--- config.mk ---
export PLATFORM = asap7
export DESIGN_NAME = halfadder_db
export DESIGN_NICKNAME = d
export VERILOG_FILES = /design/src/rtl/halfadder_db.sv
export SDC_FILE = /design/constraint.sdc
export NUM_CORES = 1
export LEC_CHECK = 0
export BUFFER_PORTS_ARGS = -buffer_cell BUFx2_ASAP7_75t_R
export CAP_MARGIN = 20
export CORE_UTILIZATION = 48
export CORNER = WC
export DETAILED_ROUTE_END_ITERATION = 10
export GPL_TIMING_DRIVEN = 0
export HOLD_SLACK_MARGIN = 12.0
export PLACE_DENSITY = 0.72
export REMOVE_ABC_BUFFERS = 1
export SYNTH_ARGS = -nofsm -noshare
export SYNTH_HDL_FRONTEND = slang
export SYNTH_SLANG_ARGS = --single-unit
--- constraint.sdc ---
# times in ps, capacitances in fF
create_clock -name clk -period 390 [get_ports clk]
set_input_delay 58.5 -clock clk [delete_from_list [all_inputs] [get_ports clk]]
set_output_delay 58.5 -clock clk [all_outputs]
set_load 5 [all_outputs]
--- src/rtl/halfadder_db.sv ---
// rtl/halfadder_db.sv - half adder with registered shadow outputs, coverage and saturating counters
// Optional self-check output err is enabled by defining HALFADDER_DB_CHECK_EN.
module halfadder_db #(
    parameter int CNT_W = 8
) (
    input  logic             clk,
    input  logic             rst,
    input  logic             x,
    input  logic             y,
    output logic             sum,
    output logic             carry,
    output logic             sum_q,
    output logic             carry_q,
    output logic [3:0]       seen,
    output logic [CNT_W-1:0] carry_cnt,
    output logic [CNT_W-1:0] sum_cnt,
`ifdef HALFADDER_DB_CHECK_EN
    output logic             err,
`endif
    output logic             all_seen
);

    logic [3:0] seen_next;

    // Combinational path stays live with the clock idle and during reset.
    assign sum   = x ^ y;
    assign carry = x & y;

    always_comb begin
        seen_next = seen;
        seen_next[{x, y}] = 1'b1;
    end

    always_ff @(posedge clk) begin
        if (rst) begin
            sum_q     <= 1'b0;
            carry_q   <= 1'b0;
            seen      <= 4'b0000;
            all_seen  <= 1'b0;
            carry_cnt <= '0;
            sum_cnt   <= '0;
        end else begin
            sum_q    <= sum;
            carry_q  <= carry;
            seen     <= seen_next;
            all_seen <= &seen_next;
            if (carry && (carry_cnt != {CNT_W{1'b1}}))
                carry_cnt <= carry_cnt + 1'b1;
            if (sum && (sum_cnt != {CNT_W{1'b1}}))
                sum_cnt <= sum_cnt + 1'b1;
        end
    end

`ifdef HALFADDER_DB_CHECK_EN
    logic x_c;
    logic y_c;

    // Independent copy of the operands; sum_q/carry_q must always match a recompute from it.
    always_ff @(posedge clk) begin
        if (rst) begin
            x_c <= 1'b0;
            y_c <= 1'b0;
            err <= 1'b0;
        end else begin
            x_c <= x;
            y_c <= y;
            if ((sum_q != (x_c ^ y_c)) || (carry_q != (x_c & y_c)) || (sum_q & carry_q))
                err <= 1'b1;
        end
    end
`endif

endmodule

## After elaboration in Yosys (flattened, before gate mapping)

Index checks and enable logic that the tools add are counted.

| word-level totals | value |
|---|---|
| register bits after elaboration | 23 |
| input port bits | 4 |
| output and inout bits | 25 |
| logic and storage cells | 21 |

| cells by class | value |
|---|---|
| add/subtract/negate cells | 2 |
| order comparisons | 2 |
| equal/unequal tests | 2 |
| muxes and demuxes | 2 |
| bitwise operators | 3 |
| reductions and logical operators | 4 |

Operators by type and width:

| kind | count |
|---|---|
| $add 8x1->8 const B | 2 |
| $ne 8x8->1 const B | 2 |
| $or 4x4->4 | 1 |
| $reduce_and 4->1 | 1 |
| $logic_and 1x1->1 | 3 |
| $lt 2x3->1 const B | 1 |
| $demux 1 s2 | 1 |
| $ge 2x1->1 const B | 1 |
| $and 1x1->1 | 1 |
| $mux 1 | 1 |
| $xor 1x1->1 | 1 |

## Longest topological paths before layout

Gate-level depths: netlist (run 1).

| depth | value |
|---|---|
| depth in word-level cells | 6 |
| mapped depth | 5 |
| depth with buffers taken out | 5 |

## Least setup slack after synthesis (run 1)

OpenSTA, ideal clock, no wires.

| timing | value |
|---|---|
| path type | register to register |
| from | register sum_cnt[2] |
| to | register sum_cnt[6] |
| library setup time | 7.9 ps |
| data arrival time | 339.6 ps |
| data required time | 382.1 ps |
| setup slack | 42.5 ps |
| stages on the path, launching flop included | 6 |
| period minus slack after synthesis | 347.5 ps |
| cell sequence | DFFHQNx1 > OR4x1 > OR2x6 > OR3x1 > OA211x2 > BUFx6f |

| between the ends | value |
|---|---|
| longest elaborated chain between the ends | 2 |

Ends and longest elaborated chain:

| element | line | text |
|---|---|---|
| from (decl) | 16 | `output logic [CNT_W-1:0] sum_cnt,` |
| from (signal assigned) | 50 | `sum_cnt <= sum_cnt + 1'b1;` |
| branches (longest 2 deep; another with $add 8x1->8) | n/a |  |

Several ways; the timed one is not identified.
A chain may end at the register's enable or synchronous reset.

## Worst setup path in the final report (run 1)

| timing | value |
|---|---|
| from | register carry_cnt[0] |
| to | output port carry_cnt[0] |

RTL lines:

| element | line | text |
|---|---|---|
| from (decl) | 15 | `output logic [CNT_W-1:0] carry_cnt,` |
| from (signal assigned) | 48 | `carry_cnt <= carry_cnt + 1'b1;` |

No word-level cell between the ends.

==> flow_results.org, run 1 <==
** Placed design
- Post-Place Cells :: 184
- Detailed placement ended at an HPWL of 199.3 um.
- The congestion estimate from routability-driven global placement came to 0.4709.
- In this run the tool buffered the top-level ports with 28 buffer cells.

** Timing
- After routing, the total negative slack on setup checks comes to 0 ps.
- Highest achievable clock rate :: 2936 MHz
- Endpoints failing hold :: 0
- Minimum period implied by the final worst setup slack :: 340.6 ps
- Endpoints failing setup :: 0
- Setup repair after global routing left no endpoint under its margin.
- The final max-slew violation count is 0.
- Of the available clock period, the critical path in the final layout requires 0.8734.
- For the pin with the worst max-slew slack, the measured transition is 123.0 ps.
- Tightest slew margin relative to the limit :: 0.6157
- Between clock sinks in the finished design, the worst skew comes to 7.487 ps.

** Logic synthesis
- Yosys reg bits :: 23
- By instance count, the leading cell after synthesis is INVx1.
- The biggest area contributor in the post-synthesis netlist is DFFHQNx1.
- Yosys warns :: 1
- Part of the Yosys area used for sequential elements :: 0.4287
- The synthesized netlist contains 25 unique library cells.
- Cells taking the most area after synthesis :: DFFHQNx1 (43%), INVx1 (7.3%), AOI211x1 (5.6%)
- Counting every instance in the synthesized netlist gives 122.
- Ranking of synthesized cells by instance count :: INVx1 (26), DFFHQNx1 (23), OR4x1 (8)
- The share of synthesized area in the top cell type comes to 0.4287.
- Proportion of register bits with asynchronous set or reset after synthesis :: 0
- Mean area per synthesized cell :: 0.1282 um2
- In this run the cell area of the synthesized design comes to 15.64 um2.
- The most used flip-flop cell after synthesis is DFFHQNx1.

** Clock tree
- The clock net in this run drives a total of 23 sinks.
- Hold bufs inserted after CTS :: 0
- TritonCTS clock tree :: built
- In this run the number of H-tree levels came out at 1.
- Number of buffers created by CTS :: 3
- Post-CTS repair changed the size of 0 cells.
- After clock tree synthesis, the setup repair step added 0 buffers.
- Clock-pin slew was measured on the worst setup and hold paths at 60 ps.
- Clock latency on the worst-skew pair :: 72 ps
- Clock tree root buffer cell :: BUFx2
- In this run the deepest clock path goes through 2 buffers.

** Drt
- Once detail routing completed, the nets flagged for antenna violations numbered 0.
- Vias per cell :: 5.787
- Total iterations of the first detailed-routing run :: 2
- Routed wirelength normalized by instance count :: 1.383 um
- Total Wirelength :: 260 um
- DRC violation total after the first TritonRoute iteration :: 15
- After detailed routing, the number of remaining DRC violations is 0.
- Vias :: 1088

** Power and ir drop
- Of the total power, the share spent switching nets is 0.2796.
- Internal power of the cells :: 0.07020 mW
- For this design the total switching power over the nets is 0.02734 mW.
- Overall power :: 0.09777 mW
- Power per Cell Area :: 5247 nW/um2
- Portion of total power attributed to sequential cells :: 0.601
- The analysis attributes to cell leakage a power of 235.3 nW.
- Of the total power, combinational logic draws 0.151.
- Part of the power in the clock network :: 0.248
- Maximum ir drop on the vdd rail :: 3040 uV

** Floorplan
- Num rows :: 20
- The die covers 59.41 um2.
- In this run the standard cell core region covers 30.62 um2.
- Starting density of the core :: 0.5109
- Vertical extent of the die :: 7.708 um
- During I/O placement, the number of pins put on the boundary was 29.
- Die X :: 7.708 um

** GRT
- Number of global-route vias before repair :: 1078
- Global-route wire length before repair :: 441 um
- Total overflow reported by the global router :: 0
- Largest net degree at the start of global routing :: 13
- Across every metal layer, demand over resource in global routing totals 0.05653.

** Job
- Max-cap violations :: 0

** Critical path
- WS Path Type :: register to output port
- Peak fanout along the critical path :: 6
- Worst setup SP type :: register
- Required time worst endpoint :: 332 ps
- Crit end category :: output port
- At the worst endpoint, the arrival time is 282 ps.

** Final layout
- Number of inserted filler cells in the final layout :: 170
- The area growth from synthesis to layout is 19.11%.
- After the last flow step, the layout net total stands at 153.
- In the final layout, the share of cells above drive strength 1 is 0.3649.
- The repair_antennas step left the layout with diodes totalling 0.
- Once layout is complete, the cells apart from fillers number 188.

** Outcome
- The flow ran to the end, and the final reports show no timing, DRC or antenna violations.

** Min path
- Path class of the lowest-slack min-delay path :: input pin to register
worst paths after layout:
kind                            depth (start not counted)    startpoint  slack, ps      endpoint
worst min-delay path                                    2           rst         27    sum_cnt[7]
worst max register to register                          4  carry_cnt[0]         50  carry_cnt[6]
worst min register to register                          1    sum_cnt[7]         84    sum_cnt[7]
worst max-delay path                                    2  carry_cnt[0]         49  carry_cnt[0]
worst max-delay path, cell delays in order (launching register included):
cell and delay [ps]:
DFFHQNx1 120, INVx1 39, BUFx2 51
through the flow:
step | util | setup slack (ps) | area [um2] | hold slack, ps
after global routing | 0.6086 | 34.71 | 18.63 | 26.42
after global placement | 0.5990 | 58.48 | 18.34 | 83.80
after CTS | 0.6086 | 46.35 | 18.63 | 28.67
after floorplan | - | 68.51 | 15.13 | 49.82
final | 0.6086 | 49.38 | 18.63 | 27.13
after detailed placement | 0.5990 | 54.85 | 18.34 | 85.03
sequential cells by signal, summed over array words and instances (netlist names):
name,flops
sum_q,1
seen,4
carry_cnt,8
sum_cnt,8
all_seen,1
carry_q,1
cell usage in the layout (no fill, tap or decap):
cell and instances:
AO21x1 2, OR5x1 1, OR2x2 3, AND2x2 4, AND4x1 1, NAND2x1 3
AOI211x1 5, OR3x1 6, NOR3x1 2, DFFHQNx1 23, OR2x6 1, XNOR2x1 2
XNOR2x2 1, AND3x1 3, OA211x2 5, INVx1 26, AND5x1 1, OAI21x1 3
NOR2x1 6, OR4x1 8, OA21x2 6, BUFx2 32, AOI21x1 2, INVx2 2
logic make-up after synthesis:
logic type / share of synthesized area
xor+xnor: 0.03262
flops: 0.4287
simple gates: 0.2451
compound gates: 0.1808
buf+inv: 0.1128
power groups by stage:
| stage | Clock (mW) | Sequential (mW) | Combinational (mW) |
|---|---|---|---|
| global placement | 0 | 0.0610 | 0.0148 |
| global route | 0.0263 | 0.0590 | 0.0154 |
| CTS | 0.0247 | 0.0588 | 0.0149 |
| floorplan | 0 | 0.0609 | 0.0103 |
| detailed placement | 0 | 0.0611 | 0.0148 |
| finish | 0.0242 | 0.0588 | 0.0147 |
layout make-up:
cell class                 count  area, um2  share of cell area
clock buffer                   4     0.2916             0.01565
inverter                      28      1.254             0.06729
multi-input combinational     65      7.173              0.3850
sequential                    23      6.707              0.3599
tap                           40      1.166             0.06260
timing repair buffer          28      2.041              0.1095
per-layer routing:
| layer | wire, um | GRT usage | up-vias |
|---|---|---|---|
| M1 | - | - | 448 |
| M2 | 93 | 0.1161 | 557 |
| M3 | 128 | 0.1140 | 65 |
| M4 | 28 | 0.02733 | 18 |
| M5 | 10 | 0.01860 | 0 |
| M6 | 0 | 0 | 0 |
| M7 | 0 | 0 | - |
No activity file was read; power rests on OpenSTA's default activity.
==> inputs of run 2 (changes only) <==
==> constraint.sdc (replaced) <==
# times in ps, capacitances in fF
create_clock -name clk -period 390 [get_ports clk]
set_input_delay 19.5 -clock clk [delete_from_list [all_inputs] [get_ports clk]]
set_output_delay 19.5 -clock clk [all_outputs]
set_load 5 [all_outputs]
==> run 2 against run 1 <==
  * Setup slack is essentially flat
  * Via count grew 1.5%
  * Critical path depth grew 2
  * Clock power is essentially flat
  * First-iteration DRC count shrank 20%
  * Design area grew 1.6%
  * Register-to-register slack is essentially flat
  * Maximum frequency is essentially flat
  * Worst hold slack lost 5.6 ps
==> flow_results.org, run 2 (synthesis gave the netlist of run 1 again) <==
** Drt
- The per-cell routed wire length is 1.370 um (was 1.383 um).
- Total Wirelength :: 263 um (was 260 um)
- DRC violation total after the first TritonRoute iteration :: 12 (was 15)
- The post-detailed-route count of antenna-violating nets was 0 (unchanged).
- Vias per cell :: 5.750 (was 5.787)
- The number of detailed-route iterations in the first pass was 2 (unchanged).
- Post-route DRC :: 0 (unchanged)
- The via total after detailed routing was 1104 (was 1088).

** Job
- Max-cap violations :: 0 (unchanged)

** Clock tree
- Clock latency on the worst-skew pair :: 71 ps (was 72 ps)
- Number of H-tree levels :: 1 (unchanged)
- The post-CTS setup repair buffer count came to 0 (unchanged).
- The CTS sink count was 23 (unchanged).
- Post-CTS clock slew at the launch and capture registers of the worst setup and hold paths :: 58 ps (was 60 ps)
- Clock tree root buffer cell :: BUFx2 (unchanged)
- The clock tree from TritonCTS is built (unchanged).
- The deepest clock path buffer count was 2 (unchanged).
- Number of buffers created by CTS :: 3 (unchanged)

** Timing
- The final critical-path required period was 340.7 ps (was 340.6 ps).
- The post-route worst setup slack came to 49.33 ps (was 49.38 ps).
- Unrepaired setup endpoints after global routing: no (unchanged).
- Transition time at the pin with the least slew margin :: 124.3 ps (was 123.0 ps)
- Endpoints failing hold :: 0 (unchanged)
- The headroom to the max-slew limit was 0.6116 (was 0.6157).
- The final max-slew violation count is 0 (unchanged).
- The worst clock skew came to 6.669 ps (was 7.487 ps).
- Total negative slack for setup checks :: 0 ps (unchanged)
- Tcrit/Tclk final :: 0.8735 (was 0.8734)
- Endpoints failing setup :: 0 (unchanged)
- The timing-limited maximum frequency is 2935 MHz (was 2936 MHz).

** Final layout
- The finished layout cell area is 18.92 um2 (was 18.63 um2).
- Area taken by flip-flops and latches :: 6.707 um2 (unchanged)
- Registers with the highest flip-flop counts: carry_cnt: 8 flops, sum_cnt: 8 flops, seen: 4 flops (unchanged).
- Area growth from synthesis to layout :: 20.97% (was 19.11%)
- The post-layout net count is 157 (was 153).
- Fraction of final layout cells sized beyond drive strength 1 :: 0.3816 (was 0.3649)
- The filler-free cell count of the finished design was 192 (was 188).
- Most frequent cells in the layout: BUFx2 (36), INVx1 (26), DFFHQNx1 (23) (was BUFx2 (32), INVx1 (26), DFFHQNx1 (23)).
- The number of filler cells placed in the layout came to 168 (was 170).
- Leading cell type in the layout, fill and taps excluded :: BUFx2 (unchanged)
- Number of antenna cells inserted :: 0 (unchanged)
- Total area of multi-input combinational cells :: 7.173 um2 (unchanged)

** Floorplan
- The standard cell core area is 30.62 um2 (unchanged).
- Ports :: 29 (unchanged)
- Die X :: 7.708 um (unchanged)
- Starting density of the core :: 0.5109 (unchanged)
- Full die area :: 59.41 um2 (unchanged)
- The die outline height was 7.708 um (unchanged).
- The number of rows created at floorplan was 20 (unchanged).

** Critical path
- Peak fanout along the critical path :: 6 (unchanged)
- Worst setup SP type :: register (unchanged)
- Setup slack of the worst register-to-register path :: 49 ps (was 50 ps)
- The critical path endpoint category is a register (was output port).
- Data arrival time of the worst path :: 392 ps (was 282 ps)
- Required time worst endpoint :: 442 ps (was 332 ps)
- The class of the most critical setup path was register to register (was register to output port).

** Placed design
- Setup slack after placement :: 54.85 ps (unchanged)
- The weighted congestion at the end of routability-driven global placement was 0.4709 (unchanged).
- Area post-placement :: 18.34 um2 (unchanged)
- The total of buffers placed on input and output ports came to 28 (unchanged).
- The HPWL after detailed placement was 199.3 um (unchanged).
- The number of cells in the design after placement is 184 (unchanged).

** Power and ir drop
- The net load switching power came to 0.02747 mW (was 0.02734 mW).
- Maximum ir drop on the vdd rail :: 3086 uV (was 3040 uV)
- The power density over the cells came to 5194 nW/um2 (was 5247 nW/um2).
- The relative contribution of the clock network to total power is 0.246 (was 0.248).
- The overall power of the completed layout was 0.09830 mW (was 0.09777 mW).
- The sequential share of power is 0.598 (was 0.601).
- The internal power of the cells is 0.07059 mW (was 0.07020 mW).
- Combinational power share :: 0.156 (was 0.151)
- Leak :: 239.1 nW (was 235.3 nW)
- The switching share of power was 0.2795 (was 0.2796).

** GRT
- The first-pass GRT wire length came to 442 um (was 441 um).
- Largest net degree at the start of global routing :: 13 (unchanged)
- Number of global-route vias before repair :: 1083 (was 1078)
- The remaining global-route overflow was 0 (unchanged).
- Total GRT Usage :: 0.05677 (was 0.05653)

** Outcome
- Outcome :: completed (unchanged)

** Min path
- The class of the most critical hold timing path is input pin to register (unchanged).
==> run 2: changes by cell type in the layout (fill, tap and decap cells not counted), sizes merged <==
cell / previous run / this run
BUF: 32 / 36
==> run 2: worst max-delay path: stages, from the launching register on <==
cell and delay (ps):
DFFHQNx1 121, OR4x1 74, OR3x1 64, NAND2x1 23, AND3x1 40
==> run 2: worst paths after layout <==
| check | end | from | cells after the start |
|---|---|---|---|
| worst min register to register | sum_cnt[7] | sum_cnt[7] | 1 |
| worst min-delay path | seen[0] | y | 4 |
| worst max register to register | carry_cnt[6] | carry_cnt[0] | 4 |
| worst max-delay path | carry_cnt[6] | carry_cnt[0] | 4 |
==> run 2: metal layers <==
layer	GRT usage	vias to the layer above	wire length, um
M7	0	-	0
M3	0.1155	57	133
M4	0.02803	18	26
M5	0.01860	0	10
M2	0.1148	574	94
M6	0	0	0
M1	-	455	-
==> run 2: power groups by stage <==
stage,Sequential (mW),Clock [mW],Combinational (mW)
2_1_floorplan,0.0609,0,0.0103
3_3_place_gp,0.0610,0,0.0148
3_5_place_dp,0.0611,0,0.0148
4_1_cts,0.0588,0.0247,0.0153
5_1_grt,0.0590,0.0263,0.0160
6_report,0.0588,0.0242,0.0153
==> run 2: stage by stage <==
stage                     hold slack [ps]    util
after global placement              77.12  0.5990
final                               21.53  0.6181
after CTS                           12.74  0.6157
after detailed placement            78.29  0.5990
after global routing                16.38  0.6181
after floorplan                     10.82       -
==> run 2: timing repair <==
item / 4_1_cts / 5_1_grt
gates resized for setup: 0 / 0
hold buffers: 3 / 1
hold endpoints to repair: 9 / 1
==> run 2: cell type report <==
class                           instances  area share
Multi-Input combinational cell         65      0.3790
Tap cell                               40     0.06163
Timing Repair Buffer                   32      0.1233
Sequential cell                        23      0.3544
Inverter                               28     0.06626
Clock buffer                            4     0.01541
==> inputs of run 3 (changes only) <==
- GPL_TIMING_DRIVEN: 0 -> not set
- SLEW_MARGIN: not set -> 40
==> run 3 against run 2 <==
  * Count of clock-buffer cells in the layout unchanged
  * Final cell count grew 0.52%
  * Non-clock buffer count rose by 1
  * Combinational power about the same
  * Sequential cell count did not move
  * Global-route usage is essentially flat
==> flow_results.org, run 3 (synthesis gave the netlist of run 1 again) <==
** Timing
- The number of failing setup endpoints in the final timing report was 0 (unchanged).
- The final max-slew violation count is 0 (unchanged).
- The final critical-path required period is 336.9 ps (was 340.7 ps).
- Unrepaired setup endpoints after global routing: no (unchanged).
- The final setup TNS is 0 ps (unchanged).
- The headroom to the max-slew limit came to 0.5983 (was 0.6116).
- Transition time at the pin with the least slew margin :: 128.5 ps (was 124.3 ps)
- Tcrit/Tclk final :: 0.8640 (was 0.8735)
- The hold violation count in the final report is 0 (unchanged).
- The worst clock skew is 6.196 ps (was 6.669 ps).
- The timing-limited maximum frequency is 2968 MHz (was 2935 MHz).

** GRT
- Global-route wire length before repair :: 452 um (was 442 um)
- The remaining global-route overflow was 0 (unchanged).
- Total GRT Usage :: 0.05712 (was 0.05677)
- Largest net degree at the start of global routing :: 13 (unchanged)
- The via count of the first global-routing pass is 1080 (was 1083).

** Critical path
- WS Path Type :: register to register (unchanged)
- The worst flop-to-flop path endpoint was sum_cnt[6] (was carry_cnt[6]).
- Top cell family by delay on the critical path :: simple AND/OR/NAND/NOR gates (unchanged)
- Setup slack of the worst register-to-register path :: 53 ps (was 49 ps)
- The number of cells traversed by the worst register-to-register path came to 4 (unchanged).
- Series of cell instances along the critical path :: OR4x1 -> OR2x6 -> OR3x1 -> OA211x2 (was OR4x1 -> OR3x1 -> NAND2x1 -> AND3x1)
- The critical path endpoint category is a register (unchanged).
- The launching element type of the critical path is a register (unchanged).
- Delay contributed by the slowest stage of the critical path :: 112 ps (was 121 ps)
- The peak fanout along the critical path came to 6 (unchanged).
- Startpoint of the most critical register-to-register path :: sum_cnt[2] (was carry_cnt[0])
- The buffer and inverter count on the worst path is 0 (unchanged).
- The cell with the largest stage delay on the worst path is DFFHQNx1 (unchanged).
- The endpoint required time on the critical path was 461 ps (was 442 ps).
- Data arrival time of the worst path :: 408 ps (was 392 ps)
- The source of the critical timing path was sum_cnt[2] (was carry_cnt[0]).

** Drt
- The number of detailed-route iterations in the first pass was 2 (unchanged).
- Total Wirelength :: 256 um (was 263 um)
- The wire length the detailed router placed on M2 is 108 um (was 94 um).
- The M4 layer wire length in the routed design was 19 um (was 26 um).
- The starting DRC count in detailed routing was 1 (was 12).
- Post-route DRC :: 0 (unchanged)
- The total length of routed M3 wires came to 116 um (was 133 um).
- The via total after detailed routing was 1066 (was 1104).
- The ratio of routed vias to standard cells was 5.523 (was 5.750).
- The per-cell routed wire length came to 1.326 um (was 1.370 um).
- Number of nets with antenna violations after routing :: 0 (unchanged)

** Power and ir drop
- The power density over the cells is 5160 nW/um2 (was 5194 nW/um2).
- The standby leakage power is 241.2 nW (was 239.1 nW).
- Maximum ir drop on the vdd rail :: 3028 uV (was 3086 uV)

** Clock tree
- Post-CTS clock slew at the launch and capture registers of the worst setup and hold paths :: 59 ps (was 58 ps)
- The deepest clock path buffer count was 2 (unchanged).
- Cts repair resizes :: 0 (unchanged)
- The buffer cell driving the clock tree root is BUFx2 (unchanged).
- The CTS sink count came to 23 (unchanged).
- Number of H-tree levels :: 1 (unchanged)
- Post-CTS Repair Setup Buffers :: 0 (unchanged)
- Clock latency on the worst-skew pair :: 70 ps (was 71 ps)
- The CTS buffer count is 3 (unchanged).
- TritonCTS clock tree :: built (unchanged)

** Floorplan
- The die outline width is 7.708 um (unchanged).
- The boundary pin count was 29 (unchanged).
- The die outline height is 7.708 um (unchanged).
- The die footprint was 59.41 um2 (unchanged).
- Area of the core :: 30.62 um2 (unchanged)
- The starting density of the core was 0.5109 (unchanged).
- The number of rows created at floorplan is 20 (unchanged).

** Final layout
- Registers with the highest flip-flop counts :: carry_cnt: 8 flops, sum_cnt: 8 flops, seen: 4 flops (unchanged)
- Leading cell type in the layout, fill and taps excluded :: BUFx2 (unchanged)
- The area added between synthesis and finish was 21.44% (was 20.97%).
- Total area of multi-input combinational cells :: 7.173 um2 (unchanged)
- Number of inserted filler cells in the final layout :: 170 (was 168)
- The share of post-route cells with drive strength above 1 is 0.3856 (was 0.3816).
- Number of antenna cells inserted :: 0 (unchanged)
- The combined flip-flop and latch cell area was 6.707 um2 (unchanged).
- The post-layout net count is 158 (was 157).
- Most frequent cells in the layout :: BUFx2 (37), INVx1 (26), DFFHQNx1 (23) (was BUFx2 (36), INVx1 (26), DFFHQNx1 (23))
- Final cell area excluding filler cells :: 19.00 um2 (was 18.92 um2)

** Min path
- Worst min-delay path endpoint :: sum_cnt[7] (was seen[0])
- The number of stages on the worst hold path came to 3 (was 4).
- The class of the most critical hold timing path is input pin to register (unchanged).
- The source of the worst hold timing path was rst (was y).

** Placed design
- Final weighted congestion in routability-driven placement :: 0.4836 (was 0.4709)
- Area post-placement :: 18.49 um2 (was 18.34 um2)
- HPWL after detailed placement :: 196.4 um (was 199.3 um)
- The total of buffers placed on input and output ports was 28 (unchanged).

** Outcome
- Outcome: completed (unchanged).

** Job
- Max-cap violations :: 0 (unchanged)
-- run 3: changes by cell type in the layout (fill, tap and decap cells not counted) --
| cell | change |
|---|---|
| BUFx2 | +1 |
-- run 3: routing by layer --
| metal | part of all wire | vias up | GRT usage |
|---|---|---|---|
| M4 | 0.074 | 15 | 0.02102 |
| M1 | - | 457 | - |
| M7 | 0 | - | 0 |
| M6 | 0 | 0 | 0 |
| M3 | 0.45 | 44 | 0.1065 |
| M2 | 0.42 | 550 | 0.1305 |
| M5 | 0.047 | 0 | 0.02217 |
-- run 3: area by class of cell --
cell class                      instances  area share
Multi-Input combinational cell         65      0.3776
Timing Repair Buffer                   33      0.1266
Clock buffer                            4     0.01535
Sequential cell                        23      0.3530
Tap cell                               40     0.06140
Inverter                               28     0.06600
-- run 3: per-stage QoR --
stage          power (mW)  setup slack [ps]  instances    util  hold WS [ps]
2_1_floorplan     0.07116             68.51        116       -         10.82
3_3_place_gp      0.07587             64.59        186  0.6038         78.95
3_5_place_dp      0.07598             60.85        186  0.6038         77.94
4_1_cts           0.09854             54.88        193  0.6205         13.09
5_1_grt            0.1003             48.38        193  0.6205         12.71
6_report          0.09803             53.06        193  0.6205         13.71
-- run 3: what timing repair did --
action,CTS,global route
hold endpoints to repair,9,0
hold buffers,3,0
endpoints found under the setup margin,0,0
-- run 3: worst max-delay path by stage --
stage                              end  slack (ps)  cells after the start
after global routing      carry_cnt[6]          48                      4
after detailed placement    sum_cnt[6]          61                      4
after floorplan           carry_cnt[4]          69                      4
after global placement    carry_cnt[4]          65                      4
final                       sum_cnt[6]          53                      4
after CTS                   sum_cnt[6]          55                      4
-- run 3: worst min-delay path, cell delays in order --
cell     delay [ps]
BUFx2            19
BUFx2            52
AOI21x1          23
-- run 3: power breakdown --
part | switching (mW) | total [mW] | internal, mW
Sequential | 0.00184 | 0.0587 | 0.0568
Clock | 0.0159 | 0.0241 | 0.00816
Combinational | 0.00951 | 0.0152 | 0.00551
